This run uses the ASAP7 PDK with modified .lib files. The gates' delay, capacitance and power values were changed, so the results differ from those of the original ASAP7. The other PDK files (.lef, .gds, wire RC) are unchanged.

File: src/rtl/clk_monitor.sv
// Slow-clock activity monitor: synchronizes clk_in, emits edge pulses,
// measures rise-to-rise period and flags loss of activity.
module clk_monitor #(
  parameter int unsigned CNT_W   = 32,
  parameter int unsigned TIMEOUT = 100_000_000
) (
  input  logic             clk,
  input  logic             rst,
  input  logic             clk_in,
  input  logic             en,
  output logic             rise_pulse,
  output logic             fall_pulse,
  output logic [CNT_W-1:0] period,
  output logic             period_stb,
  output logic             period_valid,
  output logic             lost
);

  typedef enum logic [1:0] {
    IDLE    = 2'd0,
    MEASURE = 2'd1,
    LOST    = 2'd2
  } state_e;

  localparam logic [CNT_W-1:0] TO_LAST = CNT_W'(TIMEOUT - 1);
  localparam logic [CNT_W-1:0] ONE     = CNT_W'(1);

  logic             s1_q, s2_q, s3_q;
  state_e           state_q, state_d;
  logic [CNT_W-1:0] cnt_q, cnt_d;
  logic [CNT_W-1:0] period_q, period_d;
  logic             rise_q, rise_d;
  logic             fall_q, fall_d;
  logic             stb_q, stb_d;
  logic             valid_q, valid_d;
  logic             lost_q, lost_d;

  logic             rise_det;
  logic             fall_det;
  logic             cnt_end;
  logic [CNT_W-1:0] cnt_inc;

  assign rise_det = s2_q & ~s3_q;
  assign fall_det = ~s2_q & s3_q;
  assign cnt_end  = (cnt_q == TO_LAST);
  assign cnt_inc  = (&cnt_q) ? cnt_q : cnt_q + ONE;

  always_comb begin
    state_d  = state_q;
    cnt_d    = cnt_q;
    period_d = period_q;
    rise_d   = 1'b0;
    fall_d   = 1'b0;
    stb_d    = 1'b0;
    valid_d  = valid_q;
    lost_d   = lost_q;
    if (!en) begin
      state_d = IDLE;
      cnt_d   = '0;
      valid_d = 1'b0;
      lost_d  = 1'b0;
    end else begin
      rise_d = rise_det;
      fall_d = fall_det;
      unique case (state_q)
        IDLE: begin
          if (rise_det) begin
            state_d = MEASURE;
            cnt_d   = '0;
          end else if (cnt_end) begin
            state_d = LOST;
            cnt_d   = '0;
            lost_d  = 1'b1;
            valid_d = 1'b0;
          end else begin
            cnt_d = cnt_inc;
          end
        end
        MEASURE: begin
          if (rise_det) begin
            period_d = cnt_q + ONE;
            stb_d    = 1'b1;
            valid_d  = 1'b1;
            cnt_d    = '0;
          end else if (cnt_end) begin
            state_d = LOST;
            cnt_d   = '0;
            lost_d  = 1'b1;
            valid_d = 1'b0;
          end else begin
            cnt_d = cnt_inc;
          end
        end
        LOST: begin
          cnt_d = '0;
          // first interval after a loss is discarded
          if (rise_det) begin
            state_d = MEASURE;
            lost_d  = 1'b0;
          end
        end
        default: begin
          state_d = IDLE;
          cnt_d   = '0;
        end
      endcase
    end
  end

  always_ff @(posedge clk or posedge rst) begin
    if (rst) begin
      s1_q     <= 1'b0;
      s2_q     <= 1'b0;
      s3_q     <= 1'b0;
      state_q  <= IDLE;
      cnt_q    <= '0;
      period_q <= '0;
      rise_q   <= 1'b0;
      fall_q   <= 1'b0;
      stb_q    <= 1'b0;
      valid_q  <= 1'b0;
      lost_q   <= 1'b0;
    end else begin
      s1_q     <= clk_in;
      s2_q     <= s1_q;
      s3_q     <= s2_q;
      state_q  <= state_d;
      cnt_q    <= cnt_d;
      period_q <= period_d;
      rise_q   <= rise_d;
      fall_q   <= fall_d;
      stb_q    <= stb_d;
      valid_q  <= valid_d;
      lost_q   <= lost_d;
    end
  end

  assign rise_pulse   = rise_q;
  assign fall_pulse   = fall_q;
  assign period       = period_q;
  assign period_stb   = stb_q;
  assign period_valid = valid_q;
  assign lost         = lost_q;

endmodule

File: config.mk
export PLATFORM = asap7
export DESIGN_NAME = clk_monitor
export DESIGN_NICKNAME = d
export VERILOG_FILES = /design/src/rtl/clk_monitor.sv
export SDC_FILE = /design/constraint.sdc
export NUM_CORES = 1
export LEC_CHECK = 0
export BC_NLDM_LIB_FILES = /design/modified/asap7sc7p5t_AO_RVT_FF_nldm_211120.lib /design/modified/asap7sc7p5t_INVBUF_RVT_FF_nldm_220122.lib /design/modified/asap7sc7p5t_OA_RVT_FF_nldm_211120.lib /design/modified/asap7sc7p5t_SIMPLE_RVT_FF_nldm_211120.lib /design/modified/asap7sc7p5t_SEQ_RVT_FF_nldm_220123.lib
export BUFFER_PORTS_ARGS = -buffer_cell BUFx2_ASAP7_75t_R
export CAP_MARGIN = 10
export CORE_AREA = 1 1 13.3 13.5
export CORNER = BC
export DETAILED_ROUTE_END_ITERATION = 12
export DIE_AREA = 0 0 14.3 14.5
export GPL_TIMING_DRIVEN = 0
export REMOVE_ABC_BUFFERS = 1
export SLEW_MARGIN = 20
export SYNTH_ARGS = -nofsm -noshare
export SYNTH_HDL_FRONTEND = slang
export SYNTH_SLANG_ARGS = --single-unit
File: constraint.sdc
# times in ps, capacitances in fF
create_clock -name clk -period 280 [get_ports clk]
set_input_delay 28 -clock clk [delete_from_list [all_inputs] [get_ports clk]]
set_output_delay 28 -clock clk [all_outputs]
set_load 3 [all_outputs]
File: asap7_excerpts/config.mk
# Excerpt of asap7/config.mk
# The design's config.mk overrides what is set with ?=.
export DONT_USE_CELLS          = *x1p*_ASAP7* *xp*_ASAP7*
export DONT_USE_CELLS          += SDF* ICG*
export MIN_ROUTING_LAYER       ?= M2
export MIN_CLK_ROUTING_LAYER   ?= M4
export MAX_ROUTING_LAYER       ?= M7
File: asap7_excerpts/tech.lef
# Excerpt of asap7/lef/asap7_tech_1x_201209.lef
LAYER M2
  TYPE ROUTING ;
  DIRECTION HORIZONTAL ;
  WIDTH 0.018 ;
  PITCH 0.045 0.036 ;
END M2
LAYER M3
  TYPE ROUTING ;
  DIRECTION VERTICAL ;
  PITCH 0.036 ;
  WIDTH 0.018 ;
END M3
LAYER M4
  TYPE ROUTING ;
  DIRECTION HORIZONTAL ;
  PITCH 0.048 ;
  WIDTH 0.024 ;
END M4
LAYER M5
  TYPE ROUTING ;
  DIRECTION VERTICAL ;
  PITCH 0.048 ;
  WIDTH 0.024 ;
END M5
LAYER M6
  TYPE ROUTING ;
  DIRECTION HORIZONTAL ;
  PITCH 0.064 ;
  WIDTH 0.032 ;
END M6
LAYER M7
  TYPE ROUTING ;
  DIRECTION VERTICAL ;
  PITCH 0.064 ;
  WIDTH 0.032 ;
  TYPE ROUTING ;
  DIRECTION VERTICAL ;
END M7
# Excerpt of asap7/lef/asap7sc7p5t_28_R_1x_220121a.lef
SITE asap7sc7p5t
  CLASS CORE ;
  SIZE 0.054 BY 0.270 ;
END asap7sc7p5t
File: asap7_excerpts/setRC.tcl
# Excerpt of asap7/setRC.tcl
# Resistance in kohm and capacitance in fF, per um of wire. Final timing uses extracted values instead.
set_layer_rc -layer M2 -resistance 4.62311E-02 -capacitance 1.84542E-01
set_layer_rc -layer M3 -resistance 3.63251E-02 -capacitance 1.53955E-01
set_layer_rc -layer M4 -resistance 2.03083E-02 -capacitance 1.89434E-01
set_layer_rc -layer M5 -resistance 1.93005E-02 -capacitance 1.71593E-01
set_layer_rc -layer M6 -resistance 1.18619E-02 -capacitance 1.76146E-01
set_layer_rc -layer M7 -resistance 1.25311E-02 -capacitance 1.47030E-01
set_wire_rc -signal -resistance 3.23151E-02 -capacitance 1.73323E-01
set_wire_rc -clock -resistance 5.13971E-02 -capacitance 1.44549E-01
File: asap7_excerpts/modified/cells.lib
/* modified .lib: these are not the original PDK's values */
/* Excerpt of the modified library that the flow read. It holds, for a selection of cell families,
   the type with the most total area after synthesis of the first run. Some cells of the worst setup
   path after synthesis of the first run are included. Some of that path's arcs have their delay
   table, with only the index points near the path's slews and loads. The other tables are samples,
   cut to their first index points. Units and nominal conditions, the same in each file, are given
   once. Everything else is left out. */
/* /design/modified/asap7sc7p5t_AO_RVT_FF_nldm_211120.lib (modified) */
library (asap7sc7p5t_AO_RVT_FF_nldm_211120) {
  delay_model : table_lookup;
  capacitive_load_unit (1,ff);
  leakage_power_unit : "1pW";
  time_unit : "1ps";
  voltage_unit : "1V";
  nom_voltage : 0.77;
  lu_table_template (delay_template_7x7_x1) {
    variable_1 : input_net_transition;
    variable_2 : total_output_net_capacitance;
  }
  cell (AO21x1_ASAP7_75t_R) {
    area : 0.08748;
    leakage_power () {
      value : 172.232;
    }
    pin (Y) {
      direction : output;
      function : "(A1 * A2) + (B)";
      max_capacitance : 46.08;
      timing () {
        related_pin : "A1";
        timing_sense : positive_unate;
        timing_type : combinational;
        cell_rise (delay_template_7x7_x1) {
          index_1 ("5, 10, 20");
          index_2 ("0.72, 1.44, 2.88");
          values ( \
            "12.0594, 14.2841, 18.2689", \
            "12.9181, 15.1464, 19.1259", \
            "14.3398, 16.6088, 20.6307" \
          );
        }
      }
    }
    pin (A1) {
      direction : input;
      capacitance : 0.489806;
      rise_capacitance : 0.489806;
      fall_capacitance : 0.483162;
    }
    pin (A2) {
      direction : input;
      capacitance : 0.500997;
      rise_capacitance : 0.500997;
      fall_capacitance : 0.500861;
    }
    pin (B) {
      direction : input;
      capacitance : 0.501226;
      rise_capacitance : 0.495186;
      fall_capacitance : 0.501226;
    }
  }
}
/* /design/modified/asap7sc7p5t_INVBUF_RVT_FF_nldm_220122.lib (modified) */
library (asap7sc7p5t_INVBUF_RVT_FF_nldm_211120) {
  lu_table_template (delay_template_7x7_x1) {
    variable_1 : input_net_transition;
    variable_2 : total_output_net_capacitance;
  }
  cell (BUFx3_ASAP7_75t_R) {
    area : 0.08748;
    leakage_power () {
      value : 199.611;
    }
    pin (Y) {
      direction : output;
      function : "A";
      max_capacitance : 92.16;
    }
    pin (A) {
      direction : input;
      capacitance : 0.478524;
      rise_capacitance : 0.478423;
      fall_capacitance : 0.478524;
    }
  }
  cell (BUFx6f_ASAP7_75t_R) {
    area : 0.1458;
    pin (Y) {
      direction : output;
      function : "A";
      max_capacitance : 184.32;
      timing () {
        related_pin : "A";
        timing_sense : positive_unate;
        timing_type : combinational;
        cell_fall (delay_template_7x7_x1) {
          index_1 ("10, 20, 40");
          index_2 ("2.88, 5.76");
          values ( \
            "20.0477, 22.4762", \
            "24.6609, 27.1271", \
            "31.2821, 33.885" \
          );
        }
      }
    }
    pin (A) {
      direction : input;
      capacitance : 0.91988;
      rise_capacitance : 0.91988;
      fall_capacitance : 0.917438;
    }
  }
  cell (INVx1_ASAP7_75t_R) {
    area : 0.04374;
    leakage_power () {
      value : 52.5121;
    }
    pin (Y) {
      direction : output;
      function : "!A";
      max_capacitance : 46.08;
      timing () {
        related_pin : "A";
        timing_sense : negative_unate;
        timing_type : combinational;
        cell_rise (delay_template_7x7_x1) {
          index_1 ("5, 10");
          index_2 ("0.72, 1.44");
          values ( \
            "6.43508, 8.88193", \
            "8.26634, 10.9655" \
          );
        }
      }
    }
    pin (A) {
      direction : input;
      capacitance : 0.622182;
      rise_capacitance : 0.622147;
      fall_capacitance : 0.622182;
    }
  }
}
/* /design/modified/asap7sc7p5t_OA_RVT_FF_nldm_211120.lib (modified) */
library (asap7sc7p5t_OA_RVT_FF_nldm_211120) {
  lu_table_template (delay_template_7x7_x1) {
    variable_1 : input_net_transition;
    variable_2 : total_output_net_capacitance;
  }
  power_lut_template (power_template_7x7_x1) {
    variable_1 : input_transition_time;
    variable_2 : total_output_net_capacitance;
  }
  cell (OA21x2_ASAP7_75t_R) {
    area : 0.10206;
    leakage_power () {
      value : 250.993;
    }
    pin (Y) {
      direction : output;
      function : "(A1 * B) + (A2 * B)";
      max_capacitance : 92.16;
      timing () {
        related_pin : "A2";
        timing_sense : positive_unate;
        timing_type : combinational;
        cell_rise (delay_template_7x7_x1) {
          index_1 ("5, 10, 20");
          index_2 ("1.44, 2.88");
          values ( \
            "16.8879, 19.7066", \
            "18.4178, 21.2361", \
            "21.4439, 24.2548" \
          );
        }
      }
      internal_power () {
        related_pin : "B";
        when : "(!A1 * A2)";
        rise_power (power_template_7x7_x1) {
          index_1 ("5, 10");
          index_2 ("1.44, 2.88");
          values ( \
            "0.205623, 0.215139", \
            "0.200036, 0.20892" \
          );
        }
      }
    }
    pin (A1) {
      direction : input;
      capacitance : 0.587439;
      rise_capacitance : 0.579614;
      fall_capacitance : 0.587439;
    }
    pin (A2) {
      direction : input;
      capacitance : 0.616065;
      rise_capacitance : 0.616065;
      fall_capacitance : 0.616;
    }
    pin (B) {
      direction : input;
      capacitance : 0.604505;
      rise_capacitance : 0.604505;
      fall_capacitance : 0.597789;
    }
  }
}
/* /design/modified/asap7sc7p5t_SIMPLE_RVT_FF_nldm_211120.lib (modified) */
library (asap7sc7p5t_SIMPLE_RVT_FF_nldm_250407) {
  lu_table_template (delay_template_7x7) {
    variable_1 : input_net_transition;
    variable_2 : total_output_net_capacitance;
  }
  power_lut_template (power_template_7x7) {
    variable_1 : input_transition_time;
    variable_2 : total_output_net_capacitance;
  }
  cell (AND2x2_ASAP7_75t_R) {
    area : 0.08748;
    cell_leakage_power : 127.031;
    leakage_power () {
      value : 127.031;
    }
    pin (Y) {
      direction : output;
      function : "(A * B)";
      max_capacitance : 92.16;
      timing () {
        related_pin : "A";
        timing_sense : positive_unate;
        timing_type : combinational;
        cell_rise (delay_template_7x7) {
          index_1 ("5, 10, 20");
          index_2 ("1.44, 2.88");
          values ( \
            "16.2724, 19.0587", \
            "17.3585, 20.1422", \
            "19.2969, 22.0953" \
          );
        }
      }
      internal_power () {
        related_pin : "B";
        rise_power (power_template_7x7) {
          index_1 ("5, 10");
          index_2 ("1.44, 2.88, 5.76");
          values ( \
            "0.808464, 0.835461, 0.861447", \
            "0.796239, 0.819837, 0.848452" \
          );
        }
      }
    }
    pin (A) {
      direction : input;
      capacitance : 0.576838;
      rise_capacitance : 0.576838;
      fall_capacitance : 0.565321;
    }
    pin (B) {
      direction : input;
      capacitance : 0.588551;
      rise_capacitance : 0.587662;
      fall_capacitance : 0.588551;
    }
  }
  cell (NAND2x1_ASAP7_75t_R) {
    area : 0.08748;
    cell_leakage_power : 105.153;
    leakage_power () {
      value : 105.153;
    }
    pin (Y) {
      direction : output;
      function : "(!A) + (!B)";
      max_capacitance : 46.08;
      timing () {
        related_pin : "A";
        timing_sense : negative_unate;
        timing_type : combinational;
        cell_rise (delay_template_7x7) {
          index_1 ("5, 10");
          index_2 ("0.72, 1.44, 2.88");
          values ( \
            "9.15083, 11.5135, 16.1062", \
            "11.0849, 13.4617, 18.0856" \
          );
        }
      }
    }
    pin (A) {
      direction : input;
      capacitance : 1.03582;
      rise_capacitance : 1.03582;
      fall_capacitance : 1.0035;
    }
    pin (B) {
      direction : input;
      capacitance : 1.03733;
      rise_capacitance : 1.03578;
      fall_capacitance : 1.03733;
    }
  }
  cell (NOR2x1_ASAP7_75t_R) {
    area : 0.08748;
    cell_leakage_power : 78.4427;
    leakage_power () {
      value : 78.4427;
    }
    pin (Y) {
      direction : output;
      function : "(!A * !B)";
      max_capacitance : 46.08;
      timing () {
        related_pin : "A";
        timing_sense : negative_unate;
        timing_type : combinational;
        cell_rise (delay_template_7x7) {
          index_1 ("5, 10");
          index_2 ("0.72, 1.44, 2.88");
          values ( \
            "9.88478, 12.6369, 18.0196", \
            "11.6603, 14.5002, 19.9099" \
          );
        }
      }
    }
    pin (A) {
      direction : input;
      capacitance : 1.05676;
      rise_capacitance : 1.02117;
      fall_capacitance : 1.05676;
    }
    pin (B) {
      direction : input;
      capacitance : 1.07106;
      rise_capacitance : 1.07106;
      fall_capacitance : 1.06916;
    }
  }
  cell (OR3x1_ASAP7_75t_R) {
    area : 0.08748;
    cell_leakage_power : 99.0171;
    leakage_power () {
      value : 99.0171;
    }
    pin (Y) {
      direction : output;
      function : "(A) + (B) + (C)";
      max_capacitance : 46.08;
    }
    pin (A) {
      direction : input;
      capacitance : 0.529493;
      rise_capacitance : 0.529493;
      fall_capacitance : 0.528498;
    }
    pin (B) {
      direction : input;
      capacitance : 0.496681;
      rise_capacitance : 0.487183;
      fall_capacitance : 0.496681;
    }
    pin (C) {
      direction : input;
      capacitance : 0.523477;
      rise_capacitance : 0.512862;
      fall_capacitance : 0.523477;
    }
  }
  cell (OR5x1_ASAP7_75t_R) {
    area : 0.11664;
    pin (Y) {
      direction : output;
      function : "(A) + (B) + (C) + (D) + (E)";
      max_capacitance : 46.08;
      timing () {
        related_pin : "A";
        timing_sense : positive_unate;
        timing_type : combinational;
        cell_fall (delay_template_7x7) {
          index_1 ("10, 20");
          index_2 ("1.44, 2.88, 5.76");
          values ( \
            "35.6725, 42.0078, 52.469", \
            "38.7585, 45.0804, 55.5366" \
          );
        }
      }
    }
    pin (A) {
      direction : input;
      capacitance : 0.459545;
      rise_capacitance : 0.459545;
      fall_capacitance : 0.458003;
    }
    pin (B) {
      direction : input;
      capacitance : 0.423207;
      rise_capacitance : 0.413978;
      fall_capacitance : 0.423207;
    }
    pin (C) {
      direction : input;
      capacitance : 0.421584;
      rise_capacitance : 0.411907;
      fall_capacitance : 0.421584;
    }
    pin (D) {
      direction : input;
      capacitance : 0.421913;
      rise_capacitance : 0.411484;
      fall_capacitance : 0.421913;
    }
    pin (E) {
      direction : input;
      capacitance : 0.454936;
      rise_capacitance : 0.443843;
      fall_capacitance : 0.454936;
    }
  }
  cell (TIEHIx1_ASAP7_75t_R) {
    area : 0.04374;
    cell_leakage_power : 1.49618;
    leakage_power () {
      value : 1.49618;
    }
    pin (H) {
      direction : output;
      function : "1";
    }
  }
  cell (XOR2x2_ASAP7_75t_R) {
    area : 0.16038;
    cell_leakage_power : 302.822;
    leakage_power () {
      value : 302.822;
    }
    pin (Y) {
      direction : output;
      function : "(A * !B) + (!A * B)";
      max_capacitance : 92.16;
      timing () {
        related_pin : "B";
        timing_sense : non_unate;
        timing_type : combinational;
        cell_rise (delay_template_7x7) {
          index_1 ("10, 20");
          index_2 ("1.44, 2.88");
          values ( \
            "24.3764, 26.8971", \
            "27.2182, 29.7367" \
          );
        }
      }
    }
    pin (A) {
      direction : input;
      capacitance : 0.756828;
      rise_capacitance : 0.698226;
      fall_capacitance : 0.756828;
    }
    pin (B) {
      direction : input;
      capacitance : 0.822122;
      rise_capacitance : 0.822122;
      fall_capacitance : 0.817152;
    }
  }
}
/* /design/modified/asap7sc7p5t_SEQ_RVT_FF_nldm_220123.lib (modified) */
library (asap7sc7p5t_SEQ_RVT_FF_nldm_220123) {
  lu_table_template (delay_template_7x7) {
    variable_1 : input_net_transition;
    variable_2 : total_output_net_capacitance;
  }
  power_lut_template (passive_power_template_7x1) {
    variable_1 : input_transition_time;
  }
  cell (DFFASRHQNx1_ASAP7_75t_R) {
    area : 0.37908;
    leakage_power () {
      value : 274.566;
    }
    pin (QN) {
      direction : output;
      function : "IQN";
      max_capacitance : 46.08;
      timing () {
        related_pin : "CLK";
        timing_sense : non_unate;
        timing_type : rising_edge;
        cell_fall (delay_template_7x7) {
          index_1 ("5, 10");
          index_2 ("0.72, 1.44, 2.88");
          values ( \
            "34.6963, 38.4187, 44.4188", \
            "36.1519, 39.879, 45.8798" \
          );
        }
      }
    }
    pin (CLK) {
      direction : input;
      capacitance : 0.337112;
      rise_capacitance : 0.337112;
      fall_capacitance : 0.336982;
      internal_power () {
        when : "(!D * !RESETN * !SETN * !QN)";
        rise_power (passive_power_template_7x1) {
          index_1 ("5, 10");
          values ( \
            "0.438195, 0.431855" \
          );
        }
      }
    }
    pin (D) {
      direction : input;
      capacitance : 0.417697;
      rise_capacitance : 0.417697;
      fall_capacitance : 0.415742;
    }
    pin (RESETN) {
      direction : input;
      capacitance : 0.537949;
      rise_capacitance : 0.537949;
      fall_capacitance : 0.536203;
    }
    pin (SETN) {
      direction : input;
      capacitance : 0.780188;
      rise_capacitance : 0.778614;
      fall_capacitance : 0.780188;
    }
    ff (IQN,IQNN) {
      clear : "!SETN";
      clocked_on : "CLK";
      next_state : "!D";
      preset : "!RESETN";
    }
  }
}
Results with the modified .lib:
Cells and area after synthesis of the first run, for the excerpt's cell types
Instances and area
  DFFASRHQNx1: number 74, area of all instances 28.052 µm²
  OA21x2: number 34, area of all instances 3.470 µm²
  AND2x2: number 36, area of all instances 3.149 µm²
  AO21x1: number 32, area of all instances 2.799 µm²
  XOR2x2: number 17, area of all instances 2.726 µm²
  INVx1: number 48, area of all instances 2.100 µm²
  OR3x1: number 14, area of all instances 1.225 µm²
  BUFx3: number 8, area of all instances 0.700 µm²
  NOR2x1: number 7, area of all instances 0.612 µm²
  OR5x1: number 5, area of all instances 0.583 µm²
  NAND2x1: number 5, area of all instances 0.437 µm²
  BUFx6f: number 2, area of all instances 0.292 µm²
  TIEHIx1: number 1, area of all instances 0.044 µm²
  types not in the excerpt (14): number 56, area of all instances 5.890 µm²
  all cells: number 339, area of all instances 52.080 µm²

Cell delays on the worst setup path before layout of the first run
Ideal clock, no wire load.
Launch
  path type: reg-to-reg
  clock arrival at the launching flip-flop: 0.0 ps
Arcs
  DFFASRHQNx1: pins CLK->QN, edge in and out rise->fall, input transition 0.0 ps, fanout 1, load capacitance 0.92 fF, arc delay 34.3 ps, arrival at the output 34.3 ps
  BUFx6f: pins A->Y, edge in and out fall->fall, input transition 14.9 ps, fanout 6, load capacitance 3.96 fF, arc delay 23.2 ps, arrival at the output 57.5 ps
  OR5x1: pins A->Y, edge in and out fall->fall, input transition 10.4 ps, fanout 5, load capacitance 3.37 fF, arc delay 43.9 ps, arrival at the output 101.4 ps
  OR4x1: pins B->Y, edge in and out fall->fall, input transition 30.8 ps, fanout 4, load capacitance 1.91 fF, arc delay 41.1 ps, arrival at the output 142.5 ps
  OR5x1: pins E->Y, edge in and out fall->fall, input transition 20.1 ps, fanout 5, load capacitance 3.50 fF, arc delay 54.1 ps, arrival at the output 196.5 ps
  OR3x1: pins C->Y, edge in and out fall->fall, input transition 31.5 ps, fanout 2, load capacitance 1.38 fF, arc delay 32.2 ps, arrival at the output 228.8 ps
  XOR2x2: pins B->Y, edge in and out fall->rise, input transition 15.0 ps, fanout 2, load capacitance 1.11 fF, arc delay 25.2 ps, arrival at the output 254.0 ps
  OA21x2: pins A2->Y, edge in and out rise->rise, input transition 7.8 ps, fanout 1, load capacitance 0.42 fF, arc delay 15.7 ps, arrival at the output 269.7 ps
End of the path
  arrival time: 269.7 ps
  required time: 266.1 ps
  path slack: -3.7 ps

Results with the modified .lib:
==> metrics.md, run 1 <==
| Metric | Value |
|---|---|
| Cell area after placement | `59.9 sq um` |
| Height of the die | `14.5 um` |
| Required arrival time at the worst endpoint | `335 ps` |
| Worst setup path startpoint | `cnt_q[3]` |
| Number of global-route vias before repair | `3300` |
| HP Class | `in -> async` |
| Critical Path Fanout Max | `7` |
| Part of the cycle the worst path needs | `97.5%` |
| Pin slew with the least headroom to its limit | `111 ps` |
| Reported leakage power | `0.0525 uW` |
| Internal power component | `463 uW` |
| Number of primary I/O pins | `41` |
| Post-synth design cell area | `52.1 sq um` |
| Endpoint class of the critical path | `flip-flop` |
| Vias per cell | `6.00` |
| Number of buffers created by CTS | `9` |
| Master cell of the clock root buffer | `BUFx4_ASAP7_75t_R` |
| Detailed Routing Iterations Pass 1 | `4` |
| Area added between synthesis and finish | `21.5%` |
| Number of vias in the routed layout | `3346` |
| Number of DRC markers in iteration 0 | `75` |
| Count of maximum capacitance violations | `0` |
| Startpoint Class | `flip-flop` |
| Nets | `465` |
| Antenna viol nets, final | `0` |
| Post-CTS clock slew at the launch and capture registers of the worst setup and hold paths | `21 ps` |
| Final instance area | `63.3 sq um` |
| Achievable clock frequency | `3660 MHz` |
| Total buffers and inverters traversed by the critical path | `0` |
| Relative contribution of the clock network to total power | `39.6%` |
| Clock Skews | `3.39 ps` |
| Fraction of power spent switching nets | `22.8%` |
| Status | `completed` |
| First-pass GRT wire length | `1550 um` |
| Maximum single-stage delay on the critical path | `52 ps` |
| GR Overflow Total | `0` |
| Post-placement cell count | `527` |
| Startpoint-to-endpoint class of the critical path | `reg -> reg` |
| Count of final setup violators | `0` |
| Final Instance Count excl. Fillers | `558` |
| Worst r2r src | `cnt_q[3]` |
| Clock Path Buffers | `2` |
| Top-area cell type share of the netlist area | `53.9%` |
| Synth area leader | `DFFASRHQNx1_ASAP7_75t_R` |
| Cells along the critical path | `OR5x1 > OR4x1 > OR2x2 > OR4x1 > XOR2x2 > OA21x2` |
| Core outline area | `152 sq um` |
| Floorplan die width | `14.3 um` |
| Most area-consuming cells after synthesis | `DFFASRHQNx1_ASAP7_75t_R 54%, OA21x2_ASAP7_75t_R 6.7%, AND2x2_ASAP7_75t_R 6.0%` |
| Cell type group with the largest total delay on the critical path | `simple AND/OR/NAND/NOR gates` |
| Sequential share of power | `51.7%` |
| Number of rows created at floorplan | `46` |
| Initial Util | `34.2%` |
| TritonCTS clock tree | `built` |
| Final period demand of the worst path | `273 ps` |
| DRC viols | `0` |
| Pin count of the biggest net entering global routing | `35` |
| H-tree lvl count | `3` |
| Slew headroom | `65.4%` |
| Wire per inst | `1.68 um` |
| Die area | `207 sq um` |
| Seq/Total Area, Yosys | `53.9%` |
| Power density over cell area | `9490 nW/um^2` |
| Share of total power in combinational logic | `8.7%` |
| Yosys reg bits | `74` |
| Cell count of the worst reg-to-reg path | `6` |
| Count of clock tree sinks | `74` |
| Total count of hold-check failures in the final report | `0` |
| Critical-path top delay cell | `OR5x1_ASAP7_75t_R` |
| Cells after synthesis | `339` |
| Reg-to-reg setup timing slack | `7 ps` |
| Total Routed Length | `935 um` |
| Filler cells | `780` |
| Post-detailed-placement half-perimeter wirelength | `606 um` |
| Port bufs | `40` |
| Crit path arrival time | `328 ps` |
| Most frequent cell on the critical path | `OR4x1_ASAP7_75t_R` |
| Global-route total usage across every layer | `5.82%` |
| Final standard cell utilization of the core | `41.6%` |
| Top library cells by usage in the layout, fill and taps aside | `74 x DFFASRHQNx1_ASAP7_75t_R, 74 x TIEHIx1_ASAP7_75t_R, 47 x BUFx2_ASAP7_75t_R, 46 x INVx1_ASAP7_75t_R, 36 x AND2x2_ASAP7_75t_R` |
| Fraction of final layout cells sized beyond drive strength 1 | `38.2%` |
| Skew-Pair Late Insertion Delay | `67 ps` |
| Fin. max-slew vios | `0` |
| Sw Pwr | `137 uW` |
| Max VDD drop | `2.41 mV` |
| Antenna diode count | `0` |
| Synthesis Warnings | `1` |
| Library cells used by synthesis | `27` |
| GP Congestion | `0.503` |
| Setup repair after global routing missed its margin | `no` |
| Capture instance of the worst register-to-register path | `cnt_q[28]` |
| Post-Syn Area per Cell | `0.154 sq um` |
worst max path at each step:
stage / to / slack, ps / cells past startpoint
final: cnt_q[28] / 7 / 6
after floorplan: period[29] / -43 / 6
after CTS: cnt_q[29] / -1 / 6
after detailed placement: period[29] / -117 / 6
after global routing: cnt_q[17] / 0.02 / 7
after global placement: period[29] / -112 / 6
cells in the mapped netlist (all sizes together):
library cell	instances
INV	48
NAND2	5
OR3	14
AND2	36
AO21	32
AO22	1
AND4	2
DFFASRHQN	74
NOR2	8
OR5	5
AOI21	3
AND3	7
TIEHI	1
NOR3	1
OA21	34
XOR2	17
BUF	19
OR4	10
OAI21	9
OR2	7
XNOR2	3
OA211	1
AND5	2
metrics by stage:
step	setup TNS, ps	setup WS (ps)	total power, uW	hold WS (ps)
floorplan	-1523	-42.6	355	18.5
global placement	-5042	-112	365	30.2
detailed placement	-5190	-117	369	30.5
CTS	-1.92	-1.33	607	1.13
global route	0	0.0164	623	1.47
finish	0	7.01	600	2.54
worst reg2reg max path: cells and delay by family (launching register included):
kind / cells / stage delay [ps]
AND/OR/NAND/NOR: 4 / 176
flip-flops: 1 / 43
XOR/XNOR: 1 / 25
AO/OA/AOI/OAI: 1 / 16
timing repair:
item	CTS	global route
setup buffers	5	3
endpoints found under the hold margin	30	0
setup endpoints to repair	63	42
cloned	2	0
hold buffers	5	0
resized for setup	6	3
pin swaps	4	4
cell type report:
type / instances / area (sq um) / share of cell area (%)
Clock buffer: 15 / 1.76 / 2.79
Clock inverter: 1 / 0.0583 / 0.0922
Sequential cell: 74 / 28.1 / 44.3
Tie cell: 74 / 3.24 / 5.12
Tap cell: 92 / 2.68 / 4.24
Multi-Input combinational cell: 199 / 20.6 / 32.6
Inverter: 48 / 2.17 / 3.43
Timing Repair Buffer: 55 / 4.68 / 7.40
power by group through the flow:
| stage | combinational (uW) | clock (uW) | sequential, uW |
|---|---|---|---|
| 6_report | 52.1 | 238 | 310 |
| 5_1_grt | 56.2 | 256 | 311 |
| 4_1_cts | 52.6 | 244 | 310 |
| 3_5_place_dp | 47.8 | 0 | 321 |
| 3_3_place_gp | 43.7 | 0 | 322 |
| 2_1_floorplan | 33.7 | 0 | 321 |
kinds of logic after synthesis:
family          count (synthesis)  share of synthesized area (%)
simple gates                   97                           17.5
compound gates                 80                           15.2
flops                          74                           53.9
buf+inv                        67                           7.19
xor+xnor                       20                           6.16
other cells                     1                         0.0840
layer usage:
metal  share of wire [%]  wire, um  GRT usage [%]  vias to the layer above
M7                     0         0              0                        -
M6                     0         0              0                        0
M5                   2.6        24           2.04                        0
M4                   5.5        51           1.81                       34
M3                    51       476           12.0                      120
M2                    41       382           12.5                     1919
M1                     -         -              -                     1273
(Power assumes the default switching activity.)
==> run 2, diff against run 1 <==
ABC_AREA = 1   (was default)
CORE_AREA = 1 1 15 15.2   (was 1 1 13.3 13.5)
DIE_AREA = 0 0 16 16.2   (was 0 0 14.3 14.5)
Results with the modified .lib:
==> run 2 against run 1 <==
  * Cell area is 19% higher
  * Combinational power grew to 4.3 times the previous value
  * Routed wire length is 19% higher
  * Synthesized cell count is 36% higher
  * Clock skew is 0.081 ps higher
  * Maximum frequency is 2.2% higher
  * Die area is 25% higher
  * First-iteration DRC count is 12% higher
  * Register-to-register slack better by 6 ps
  * Critical path depth is 2 higher
  * Global-route usage is 0.36 points lower
==> metrics.md, run 2 <==
| Metric | Value |
|---|---|
| Status | `completed` |
| Startpoint Class | `flip-flop` |
| Die area | `259 sq um` |
| Slew headroom | `49.6%` |
| Pin count of the biggest net entering global routing | `49` |
| Pin slew with the least headroom to its limit | `161 ps` |
| Count of maximum capacitance violations | `0` |
| Top-area cell type share of the netlist area | `41.8%` |
| Critical Path Fanout Max | `32` |
| Crit path arrival time | `321 ps` |
| Synthesis Warnings | `1` |
| Number of primary I/O pins | `41` |
| Port bufs | `40` |
| Wire per inst | `1.64 um` |
| Final period demand of the worst path | `267 ps` |
| Antenna diode count | `0` |
| Setup TNS after final layout | `0 ps` |
| Post-Syn Area per Cell | `0.145 sq um` |
| Area added between synthesis and finish | `12.3%` |
| Achievable clock frequency | `3740 MHz` |
| Global-route total usage across every layer | `5.46%` |
| DRC viols | `0` |
| Count of final setup violators | `0` |
| Endpoint class of the critical path | `flip-flop` |
| GR Overflow Total | `0` |
| Master cell of the clock root buffer | `BUFx4_ASAP7_75t_R` |
| Vias per cell | `5.80` |
| Adder-cell area share of the yosys netlist | `0%` |
| Combinational family with the most area after synthesis | `simple AND/OR/NAND/NOR gates` |
| Count of clock tree sinks | `74` |
| Total Routed Length | `1110 um` |
| Clock Skews | `3.47 ps` |
| Leading cell type by number of instances after synthesis | `NOR2x1_ASAP7_75t_R` |
| Number of buffers created by CTS | `9` |
| Fraction of final layout cells sized beyond drive strength 1 | `22.7%` |
| TritonCTS clock tree | `built` |
| Required arrival time at the worst endpoint | `334 ps` |
| Final Instance Count excl. Fillers | `677` |
| Routed length on M4 | `61 um` |
| Synth area leader | `DFFASRHQNx1_ASAP7_75t_R` |
| Floorplan die width | `16 um` |
| Synth top cells by count | `80 x NOR2x1_ASAP7_75t_R, 74 x DFFASRHQNx1_ASAP7_75t_R, 66 x INVx1_ASAP7_75t_R` |
| Post-CTS clock slew at the launch and capture registers of the worst setup and hold paths | `20 ps` |
| Number of post-CTS setup repair buffers | `0` |
| Skew-Pair Late Insertion Delay | `68 ps` |
| Pre-CTS setup slack | `7.41 ps` |
| Library cells used by synthesis | `30` |
| HP Class | `in -> reg` |
| Post-detailed-placement half-perimeter wirelength | `834 um` |
| Power density over cell area | `12400 nW/um^2` |
| Nets | `572` |
| Post-placement cell count | `653` |
| Setup repair after global routing missed its margin | `no` |
| First-pass GRT wire length | `1810 um` |
| H-tree lvl count | `3` |
| Clock Path Buffers | `2` |
| Core outline area | `196 sq um` |
| Number of DRC markers in iteration 0 | `84` |
| Top flip-flop cell by instance count after synthesis | `DFFASRHQNx1_ASAP7_75t_R` |
| Number of vias in the routed layout | `3927` |
| Seq/Total Area, Yosys | `41.8%` |
| Final standard cell utilization of the core | `38.5%` |
| Part of the cycle the worst path needs | `95.4%` |
| Fin. max-slew vios | `0` |
| Max VDD drop | `3.02 mV` |
| Number of rows created at floorplan | `52` |
| Wire length on M2 | `462 um` |
| Yosys reg bits | `74` |
| Detailed Routing Iterations Pass 1 | `3` |
| Top library cells by usage in the layout, fill and taps aside | `80 x NOR2x1_ASAP7_75t_R, 74 x DFFASRHQNx1_ASAP7_75t_R, 74 x TIEHIx1_ASAP7_75t_R, 65 x INVx1_ASAP7_75t_R, 59 x AOI21x1_ASAP7_75t_R` |
| Startpoint-to-endpoint class of the critical path | `reg -> reg` |
| Most area-consuming cells after synthesis | `DFFASRHQNx1_ASAP7_75t_R 42%, NOR2x1_ASAP7_75t_R 10%, AOI21x1_ASAP7_75t_R 10%` |
| Total count of hold-check failures in the final report | `0` |
| Post-synth design cell area | `67.1 sq um` |
| Async set-or-reset flop fraction in the synthesized netlist | `100%` |
| Synthesized-area fraction occupied by and/or/nand/nor cells | `26.5%` |
| Initial Util | `34.3%` |
| Compound-cell area share of the yosys netlist | `15.2%` |
| GP Congestion | `0.533` |
| Reported leakage power | `0.0540 uW` |
| Most common cell after layout, fill and taps aside | `NOR2x1_ASAP7_75t_R` |
| XOR/XNOR Fraction of Synth Area | `5.52%` |
| Fin worst setup slack | `12.9 ps` |
| Height of the die | `16.2 um` |
| Antenna viol nets, final | `0` |
| Cells after synthesis | `462` |
| Number of global-route vias before repair | `3719` |
| Total M3 wirelength after detailed routing | `558 um` |
-- run 2: per-stage QoR --
stage / power, uW / hold slack, ps / area [sq um]
after CTS: 946 / 2.84 / 75.3
after global routing: 970 / 0.777 / 75.4
after global placement: 683 / 30.4 / 72.1
after detailed placement: 687 / 30.6 / 72.8
after floorplan: 626 / 18.5 / 66.2
final: 934 / 6.62 / 75.4
-- run 2: repair_timing --
| action | in CTS | in global routing |
|---|---|---|
| hold endpoints to repair | 13 | 0 |
| endpoints found under the setup margin | 0 | 6 |
| hold buffers | 7 | 0 |
| gates resized for setup | 0 | 1 |
-- run 2: worst paths after layout --
| path | startpoint | end | slack, ps | depth (start not counted) |
|---|---|---|---|---|
| worst min register to register | s1_q | s2_q | 31 | 1 |
| worst min-delay path | en | rise_pulse | 7 | 3 |
| min in group asynchronous | rst | period[1] | 9 | 4 |
| worst max-delay path | cnt_q[16] | cnt_q[11] | 13 | 8 |
| worst max register to register | cnt_q[16] | cnt_q[11] | 13 | 8 |
| max in group asynchronous | rst | cnt_q[25] | 211 | 5 |
-- run 2: metal layers --
metal,GRT usage (%),share of wire (%),vias up
M1,-,-,1543
M2,12.2,42,2222
M3,10.9,50,128
M4,1.81,5.5,34
M5,1.71,2.5,0
M6,0,0,0
M7,0,0,-
-- run 2: logic make-up (layout without fill, tap and decap cells) --
kind of cell,count (synthesis),after routing
AND/OR/NAND/NOR,179,180
flip-flops,74,74
AO/OA/AOI/OAI,86,86
XOR/XNOR,23,23
buffers and inverters,99,136
other,1,74
-- run 2: final cells by class --
| cell class | count | area, sq um |
|---|---|---|
| Tap cell | 104 | 3.03 |
| Timing Repair Buffer | 49 | 4.07 |
| Tie cell | 74 | 3.24 |
| Clock buffer | 16 | 2.01 |
| Sequential cell | 74 | 28.1 |
| Multi-Input combinational cell | 289 | 31.8 |
| Fill cell | 975 | 120 |
| Inverter | 71 | 3.22 |
-- run 2: power breakdown --
| group | switching, uW | internal [uW] | total, uW |
|---|---|---|---|
| sequential | 13.4 | 435 | 449 |
| combinational | 128 | 96.3 | 225 |
| clock | 100 | 161 | 261 |
-- run 2: worst max-delay path, stage by stage (launching register included) --
cell	delay, ps
DFFASRHQNx1_ASAP7_75t_R	61
NOR2x2_ASAP7_75t_R	24
NAND2x2_ASAP7_75t_R	23
NOR2x2_ASAP7_75t_R	18
INVx2_ASAP7_75t_R	10
NOR2x1_ASAP7_75t_R	13
AOI21x1_ASAP7_75t_R	14
NAND2x2_ASAP7_75t_R	47
AOI21x1_ASAP7_75t_R	21
==> run 3, diff against run 2 <==
clock period = 290 ps   (was 280 ps; I/O delays follow)
Results with the modified .lib:
==> run 3 against run 2 <==
  * Clock skew fell by 0.11 ps
  * Sequential share of layout area rose by 0.050 points
  * Routed wire length fell by 1.6%
  * Power fell by 3.5%
  * Die area did not move
  * Global-route usage did not move
  * Combinational power fell by 4%
  * Cell count fell by 0.15%
  * Register-to-register slack barely moved
  * Cell area fell by 0.14%
  * Largest cell class unchanged
  * Highest routed layer unchanged
==> metrics.md, run 3 (synthesis gave the netlist of run 2 again) <==
| Metric | Value |
|---|---|
| Maximum single-stage delay on the critical path | `63 ps` |
| Die area | `259 sq um` |
| Reported leakage power | `0.0538 uW` |
| Status | `completed` |
| Height of the die | `16.2 um` |
| Wire per inst | `1.62 um` |
| GP Congestion | `0.533` |
| Vias per cell | `5.70` |
| Crit path arrival time | `331 ps` |
| Setup TNS after final layout | `0 ps` |
| Number of buffers created by CTS | `9` |
| Slew headroom | `49.5%` |
| Internal power component | `669 uW` |
| Fin worst setup slack | `14.1 ps` |
| Startpoint-to-endpoint class of the critical path | `reg -> reg` |
| Number of vias in the routed layout | `3854` |
| Final period demand of the worst path | `276 ps` |
| Total buffers and inverters traversed by the critical path | `1` |
| Critical Path Fanout Max | `33` |
| Area added between synthesis and finish | `12.2%` |
| Cells along the critical path | `NOR2x2 > AND2x4 > AND2x4 > NAND2x2 > INVx3 > NAND2x2 > NAND2x1 > AOI21x1` |
| Count of final setup violators | `0` |
| Share of total power in combinational logic | `24.1%` |
| Fraction of power spent switching nets | `25.8%` |
| Number of rows created at floorplan | `52` |
| Relative contribution of the clock network to total power | `27.9%` |
| Sw Pwr | `233 uW` |
| Pre-CTS setup slack | `17.4 ps` |
| Startpoint Class | `flip-flop` |
| Total Routed Length | `1090 um` |
| Total area of sequential cells | `28.1 sq um` |
| Global-route total usage across every layer | `5.46%` |
| Skew-Pair Late Insertion Delay | `68 ps` |
| Achievable clock frequency | `3620 MHz` |
| Port bufs | `40` |
| Post-cts sizing count | `0` |
| Cell type group with the largest total delay on the critical path | `simple AND/OR/NAND/NOR gates` |
| Post-CTS clock slew at the launch and capture registers of the worst setup and hold paths | `20 ps` |
| TritonCTS clock tree | `built` |
| Pin slew with the least headroom to its limit | `161 ps` |
| Routed length on M4 | `53 um` |
| Final Total Pwr | `901 uW` |
| Sequential share of power | `48.1%` |
| Number of buffers inserted by hold repair at cts | `6` |
| Number of global-route vias before repair | `3713` |
| Pin count of the biggest net entering global routing | `49` |
| HP Class | `in -> async` |
| Clock Skews | `3.36 ps` |
| Required arrival time at the worst endpoint | `345 ps` |
| Filler cells | `978` |
| Floorplan die width | `16 um` |
| Count of clock tree sinks | `74` |
| Count of maximum capacitance violations | `0` |
| Top library cells by usage in the layout, fill and taps aside | `80 x NOR2x1_ASAP7_75t_R, 74 x DFFASRHQNx1_ASAP7_75t_R, 74 x TIEHIx1_ASAP7_75t_R, 65 x INVx1_ASAP7_75t_R, 59 x AOI21x1_ASAP7_75t_R` |
| Power density over cell area | `12000 nW/um^2` |
| Number of primary I/O pins | `41` |
| Post-detailed-placement half-perimeter wirelength | `834 um` |
| Setup repair after global routing missed its margin | `no` |
| Detailed Routing Iterations Pass 1 | `3` |
| Fin. max-slew vios | `0` |
| Core outline area | `196 sq um` |
| Nets | `571` |
| Fraction of final layout cells sized beyond drive strength 1 | `22.7%` |
| Initial Util | `34.3%` |
| First-pass GRT wire length | `1810 um` |
| Multi-input combinational cell area | `31.7 sq um` |
| Number of post-CTS setup repair buffers | `0` |
| Most common cell after layout, fill and taps aside | `NOR2x1_ASAP7_75t_R` |
| Total M3 wirelength after detailed routing | `550 um` |
| Wire length on M2 | `460 um` |
| Part of the cycle the worst path needs | `95.2%` |
| Endpoint class of the critical path | `flip-flop` |
| DRC viols | `0` |
| Clock Path Buffers | `2` |
| Total count of hold-check failures in the final report | `0` |
| Master cell of the clock root buffer | `BUFx4_ASAP7_75t_R` |
| H-tree lvl count | `3` |
| Critical-path top delay cell | `NAND2x2_ASAP7_75t_R` |
| Number of DRC markers in iteration 0 | `72` |
| Max VDD drop | `2.91 mV` |
| Antenna diode count | `0` |
| GR Overflow Total | `0` |
| Antenna viol nets, final | `0` |
run 3: area by class of cell:
| type | instances | share of cell area [%] |
|---|---|---|
| flip-flops and latches | 74 | 37.3 |
| repair buffers | 49 | 5.40 |
| tie cells | 74 | 4.30 |
| well taps | 104 | 4.03 |
| clock buffers | 16 | 2.67 |
| inverters | 71 | 4.26 |
| multi-input cells | 288 | 42.1 |
run 3: metal layers:
| layer | vias up | global-route usage (%) | share of wire [%] |
|---|---|---|---|
| M1 | 1540 | - | - |
| M2 | 2160 | 12.2 | 42 |
| M3 | 120 | 10.9 | 50 |
| M4 | 34 | 1.81 | 4.8 |
| M5 | 0 | 1.71 | 2.6 |
| M6 | 0 | 0 | 0 |
| M7 | - | 0 | 0 |
run 3: stage by stage:
| step | util, % | hold WS [ps] | cells | cell area (sq um) |
|---|---|---|---|---|
| floorplan | - | 19.5 | 507 | 66.2 |
| global placement | 36.9 | 30.4 | 651 | 72.1 |
| detailed placement | 37.2 | 30.6 | 653 | 72.8 |
| CTS | 38.5 | 0.314 | 675 | 75.2 |
| global route | 38.5 | 4.57 | 676 | 75.3 |
| finish | 38.5 | 9.83 | 676 | 75.3 |
run 3: power by group through the flow:
stage | Sequential [uW] | Clock, uW | Combinational, uW
2_1_floorplan | 445 | 0 | 160
3_3_place_gp | 446 | 0 | 213
3_5_place_dp | 445 | 0 | 218
4_1_cts | 433 | 259 | 221
5_1_grt | 435 | 271 | 231
6_report | 433 | 251 | 217
run 3: final timing paths:
check	start	end	slack, ps	depth (start not counted)
setup / recovery	cnt_q[0]	cnt_q[31]	14	8
hold / removal	rst	period[1]	10	4
setup reg to reg	cnt_q[0]	cnt_q[31]	14	8
hold reg to reg	s1_q	s2_q	31	1
max in group asynchronous	rst	cnt_q[25]	220	5
min in group clk	clk_in	s1_q	19	4
run 3: worst register-to-register path, delay by kind of cell (launching register included):
kind                   cells  stage delay, ps
and+or+nand+nor            6             190
AOI/OAI and AO/OA          1              11
buffers and inverters      1               9
DFF                        1              52
